<file path="config.mk">
export PLATFORM = ihp-sg13g2
export DESIGN_NAME = mul_arbiter
export DESIGN_NICKNAME = d
export VERILOG_FILES = /design/src/rtl/mul_arbiter.sv
export SDC_FILE = /design/constraint.sdc
export NUM_CORES = 2
export LEC_CHECK = 0
export ABC_AREA = 1
export BUFFER_PORTS_ARGS = -buffer_cell sg13g2_buf_2
export CAP_MARGIN = 0
export CORE_AREA = 24 24 238 453
export CTS_CLUSTER_SIZE = 7
export DETAILED_ROUTE_END_ITERATION = 10
export DIE_AREA = 0 0 262 477
export HOLD_SLACK_MARGIN = 0.03
export PLACE_DENSITY = 0.74
export SYNTH_ARGS = -nofsm -noshare
export SYNTH_HDL_FRONTEND = slang
export SYNTH_SLANG_ARGS = --single-unit
export TNS_END_PERCENT = 20
</file>
<file path="constraint.sdc">
create_clock -name clk -period 4.9 [get_ports clk]
set_input_delay 0 -clock clk [delete_from_list [all_inputs] [get_ports clk]]
set_output_delay 0 -clock clk [all_outputs]
set_load 0.01 [all_outputs]
</file>
<file path="src/rtl/mul_arbiter.sv">
// mul_arbiter: round-robin arbiter feeding a shared 3-stage signed multiplier.
// Each result is strobed back to the requester that issued the operation.
// Optional build macro MUL_ARBITER_SAT_EN: saturate the product to DATA_W
// signed range instead of wrapping. The default build truncates.
module mul_arbiter #(
  parameter int DATA_W = 32,
  parameter int N_REQ  = 4
) (
  input  logic                      clk,
  input  logic                      rst,
  input  logic                      run,
  input  logic [N_REQ-1:0]          req_valid,
  input  logic [N_REQ*DATA_W-1:0]   req_in0,
  input  logic [N_REQ*DATA_W-1:0]   req_in1,
  output logic [N_REQ-1:0]          req_ready,
  output logic [N_REQ-1:0]          res_valid,
  output logic [DATA_W-1:0]         res_data,
  output logic                      busy,
  output logic [31:0]               issue_cnt
);

  localparam int TAG_W = $clog2(N_REQ);
  localparam logic [TAG_W-1:0] LAST_IDX = TAG_W'(N_REQ - 1);

  // Per-requester operand views of the flat input buses
  logic [DATA_W-1:0] op_a [N_REQ];
  logic [DATA_W-1:0] op_b [N_REQ];

  // Arbitration state
  logic [TAG_W-1:0]  ptr_reg;
  logic [TAG_W-1:0]  grant_idx;
  logic [TAG_W-1:0]  cand;
  logic              grant_found;
  logic              accept;
  logic [31:0]       issue_cnt_reg;

  // Pipeline stages
  logic              s1_valid, s2_valid, s3_valid;
  logic [TAG_W-1:0]  s1_tag, s2_tag, s3_tag;
  logic [DATA_W-1:0] s1_a, s1_b;
  logic [2*DATA_W-1:0] s2_prod;
  logic [2*DATA_W-1:0] ext_a, ext_b;
  logic [DATA_W-1:0] fmt_res;
  logic [DATA_W-1:0] res_data_reg;

  genvar gi;
  generate
    for (gi = 0; gi < N_REQ; gi++) begin : g_req
      assign op_a[gi]      = req_in0[gi*DATA_W +: DATA_W];
      assign op_b[gi]      = req_in1[gi*DATA_W +: DATA_W];
      assign req_ready[gi] = grant_found && (grant_idx == TAG_W'(gi));
      assign res_valid[gi] = s3_valid && (s3_tag == TAG_W'(gi));
    end
  endgenerate

  // Round-robin search: walk from ptr+1 with wrap, first pending requester wins
  always_comb begin
    grant_found = 1'b0;
    grant_idx   = '0;
    cand        = ptr_reg;
    for (int k = 0; k < N_REQ; k++) begin
      cand = (cand == LAST_IDX) ? '0 : cand + TAG_W'(1);
      if (run && !grant_found && req_valid[cand]) begin
        grant_found = 1'b1;
        grant_idx   = cand;
      end
    end
  end

  // A grant is only ever offered to a requester that is valid, so any grant is a handshake
  assign accept = |(req_valid & req_ready);

  // Sign-extend operands so a plain 2W-bit multiply yields the signed product
  assign ext_a = {{DATA_W{s1_a[DATA_W-1]}}, s1_a};
  assign ext_b = {{DATA_W{s1_b[DATA_W-1]}}, s1_b};

`ifdef MUL_ARBITER_SAT_EN
  localparam logic [DATA_W-1:0] SAT_MAX = {1'b0, {(DATA_W-1){1'b1}}};
  localparam logic [DATA_W-1:0] SAT_MIN = {1'b1, {(DATA_W-1){1'b0}}};
  logic [DATA_W:0] prod_top;
  assign prod_top = s2_prod[2*DATA_W-1:DATA_W-1];

  // Clamp when the upper product bits are not a pure sign extension
  always_comb begin
    fmt_res = s2_prod[DATA_W-1:0];
    if (!((prod_top == '0) || (prod_top == '1))) begin
      fmt_res = s2_prod[2*DATA_W-1] ? SAT_MIN : SAT_MAX;
    end
  end
`else
  logic unused_prod_hi;
  assign unused_prod_hi = ^s2_prod[2*DATA_W-1:DATA_W];

  // Two's-complement wrap: keep the low DATA_W product bits
  always_comb begin
    fmt_res = s2_prod[DATA_W-1:0];
  end
`endif

  // Round-robin pointer and accepted-operation counter
  always_ff @(posedge clk or posedge rst) begin
    if (rst) begin
      ptr_reg       <= LAST_IDX;
      issue_cnt_reg <= '0;
    end else if (accept) begin
      ptr_reg       <= grant_idx;
      issue_cnt_reg <= issue_cnt_reg + 32'd1;
    end
  end

  // Three-stage multiply pipeline; reset discards everything in flight
  always_ff @(posedge clk or posedge rst) begin
    if (rst) begin
      s1_valid     <= 1'b0;
      s2_valid     <= 1'b0;
      s3_valid     <= 1'b0;
      s1_tag       <= '0;
      s2_tag       <= '0;
      s3_tag       <= '0;
      s1_a         <= '0;
      s1_b         <= '0;
      s2_prod      <= '0;
      res_data_reg <= '0;
    end else begin
      s1_valid <= accept;
      s1_tag   <= grant_idx;
      if (accept) begin
        s1_a <= op_a[grant_idx];
        s1_b <= op_b[grant_idx];
      end
      s2_valid <= s1_valid;
      s2_tag   <= s1_tag;
      if (s1_valid) begin
        s2_prod <= ext_a * ext_b;
      end
      s3_valid <= s2_valid;
      s3_tag   <= s2_tag;
      // Result bus holds its last value between strobes
      if (s2_valid) begin
        res_data_reg <= fmt_res;
      end
    end
  end

  assign res_data  = res_data_reg;
  assign busy      = s1_valid | s2_valid | s3_valid;
  assign issue_cnt = issue_cnt_reg;

endmodule
</file>
==> flow_metrics.py <==
metrics = {
    "outcome": {
        "status": "finished with violations",
        "failed_checks": "fanout limit",
    },
    "worst_setup_path": {
        "path_buf_inv": 4,
        "crit_top_cell": "nand2_2",
        "path_class": "flop to flop",
        "cp_data_required_time_ns": 5.08,
        "cp_top_family": "simple AND/OR/NAND/NOR gates",
        "arrival_ns": 4.57,
        "cp_max_fo": 8,
        "cp-end-kind": "flop",
        "cp_slowest_cell": "dfrbpq_1",
        "start_kind": "flop",
        "max_stage_delay_ns": 0.27,
    },
    "synth": {
        "yosys_warnings": 1,
        "synth_fp_nets": 4509,
        "syn-instance-count": 4246,
        "synthTopCellsByArea": "dfrbpq_1 (17%), xor2_1 (14%), xnor2_1 (13%), nand2_1 (11%), a21oi_1 (6.5%)",
        "avgSynthCellArea_um2": 11.7,
        "ys_ff_latch": 171,
        "synth_top_cell_area_share_pct": 16.9,
        "synthTopCellsByCount": "nand2_1 (784), xor2_1 (476), xnor2_1 (431), inv_1 (414), nor2_1 (367)",
        "synthXorXnorAreaFrac_pct": 26.5,
        "synth.most_common_cell": "nand2_1",
        "synth_comb_area_leader": "simple AND/OR/NAND/NOR gates",
        "synth_mux_area_share_pct": 1.06,
        "synth_compound_area_share_pct": 13.6,
        "synth_simple_gate_area_share_pct": 30.1,
        "synth_ff_type": "dfrbpq_1",
        "netlist_area_um2": 49700,
        "synth_area_leader_cell": "dfrbpq_1",
        "ys_seq_area_share_pct": 16.9,
        "synthDistinctLibCells": 36,
    },
    "clock_network": {
        "cts_tree": "done",
        "cts_buffer_depth": 3,
        "clk_latency_ns": 0.30,
        "clkSinkCount": 171,
        "clk_pin_slew_ns": 0.02,
        "cts-root-buf": "buf_16",
        "cts_made_buffers": 49,
        "cts.repair.resized": 0,
        "htree_levels": 5,
    },
    "global_routing": {
        "grt_pass1_wl_um": 182000,
        "gr-total-overflow": 0,
        "grt_pass1_vias": 25700,
        "grt_max_degree": 17,
        "antenna_found_initial": 1,
        "grt_util_all_layers_pct": 12.6,
    },
    "final_layout": {
        "area_growth_pct": 11.8,
        "num_antenna_cells": 0,
        "fillers": 5105,
        "drive_above_1_share_pct": 12.8,
        "final_nets": 5050,
    },
    "sta": {
        "tightest_slew_ns": 0.577,
        "finalSetupTns_ns": 0,
        "maxSlewHeadroom_pct": 77.0,
        "fmax_mhz": 228,
        "setup_viol": 0,
        "finalMaxSlewViolations": 0,
        "hold_violations": 0,
        "min_period_ns": 4.38,
        "min_period_over_period_pct": 89.5,
        "rsz0062_at_grt": "false",
        "skew_ns": 0.00499,
        "fanout_violations": 1,
    },
    "route": {
        "via_per_inst": 5.91,
        "drc": 0,
        "wl_per_cell_um": 25.2,
        "drt.antenna.violating_nets": 0,
        "routed_wl_um": 121000,
        "dr.pass1.iters": 5,
        "vias": 28400,
        "first_iter_violations": 2270,
    },
    "flow_run": {
        "cap_viol_max_count": 0,
    },
    "worst_hold_path": {
        "hold_path.class": "primary input to flop",
    },
    "floorplanning": {
        "taps": 0,
        "io-pin-count": 336,
        "core_um2": 90400,
        "fp.dieArea_um2": 125000,
        "rows": 112,
        "die_h_um": 477,
        "die_w_um": 262,
        "start_util_pct": 54.9,
    },
    "placed_design": {
        "hpwlAfterDp_um": 103000,
        "gp_congestion": 0.588,
        "io_buffers": 335,
    },
}
## worst paths after layout
path                              startpoint            to  slack [ns]  depth (start not counted)
worst max-delay path                 s1_a[1]   s2_prod[31]        0.52                         42
worst min-delay path            req_in1[121]      s1_b[25]        0.12                          4
worst max register to register       s1_a[1]   s2_prod[31]        0.52                         42
worst min register to register     s1_tag[0]     s2_tag[0]        0.19                          0
max in group asynchronous                rst      s1_b[13]        3.40                          7
min in group asynchronous                rst  res_data[25]        0.25                          2
## area by class of cell
| type | count | area (um2) | share of cell area [%] |
|---|---|---|---|
| Timing Repair Buffer | 714 | 7100 | 12.8 |
| Clock inverter | 11 | 59.9 | 0.108 |
| Clock buffer | 49 | 2220 | 4.00 |
| Multi-Input combinational cell | 3420 | 35400 | 63.7 |
| Sequential cell | 171 | 8380 | 15.1 |
| Inverter | 431 | 2380 | 4.30 |
## worst register-to-register path, delay by kind of cell (launching register included)
family / cells / stage delay, ns
flip-flops: 1 / 0.27
AO/OA/AOI/OAI: 1 / 0.20
XOR/XNOR: 9 / 1.47
AND/OR/NAND/NOR: 28 / 1.82
buffers and inverters: 4 / 0.46
## cell families (layout without fill, tap and decap cells)
group / Yosys count / in the layout
buffers and inverters: 655 / 1205
XOR/XNOR: 907 / 907
flip-flops: 171 / 171
AND/OR/NAND/NOR: 1828 / 1828
AO/OA/AOI/OAI: 656 / 656
multiplexers: 29 / 29
## layout by cell type (no fill, tap or decap), types with 15 or more instances in the layout
cell	count
nor2_1	367
a22oi_1	87
o21ai_1	74
mux2_1	29
xnor2_1	431
nand3_1	143
inv_1	425
and2_1	129
dfrbpq_1	171
dlygate4sd3_1	138
nand2_2	154
a21oi_1	357
xor2_1	476
nor2b_1	89
inv_2	15
a21o_1	69
buf_16	49
buf_1	228
buf_2	344
nor2_2	16
nand2_1	784
nand2b_1	90
a221oi_1	59
## metrics by stage
stage,hold WS [ns],setup WS [ns],util [%],area (um2),std cells
final,0.121,0.516,61.4,55500,4796
after global routing,0.0675,0.0409,61.4,55500,4796
after CTS,0.0343,0.530,61.4,55500,4796
after detailed placement,0.184,0.570,56.4,51000,4598
after global placement,0.187,0.662,56.4,51000,4598
after floorplan,0.153,1.38,-,49700,4246
## per-layer routing
layer / vias up / wire (um) / track usage, %
Metal1: 14500 / - / -
Metal2: 12400 / 68300 / 36.8
Metal3: 1390 / 36500 / 13.4
Metal4: 12 / 16000 / 2.97
Metal5: - / 20 / 0
## repair_timing
| item | 4_1_cts | 5_1_grt |
|---|---|---|
| setup buffers | 0 | 0 |
| hold buffers | 138 | 0 |
| hold endpoints to repair | 64 | 0 |
Power is not shown: default switching activity piles up to over one toggle a cycle in this logic, so the estimate is an artifact.
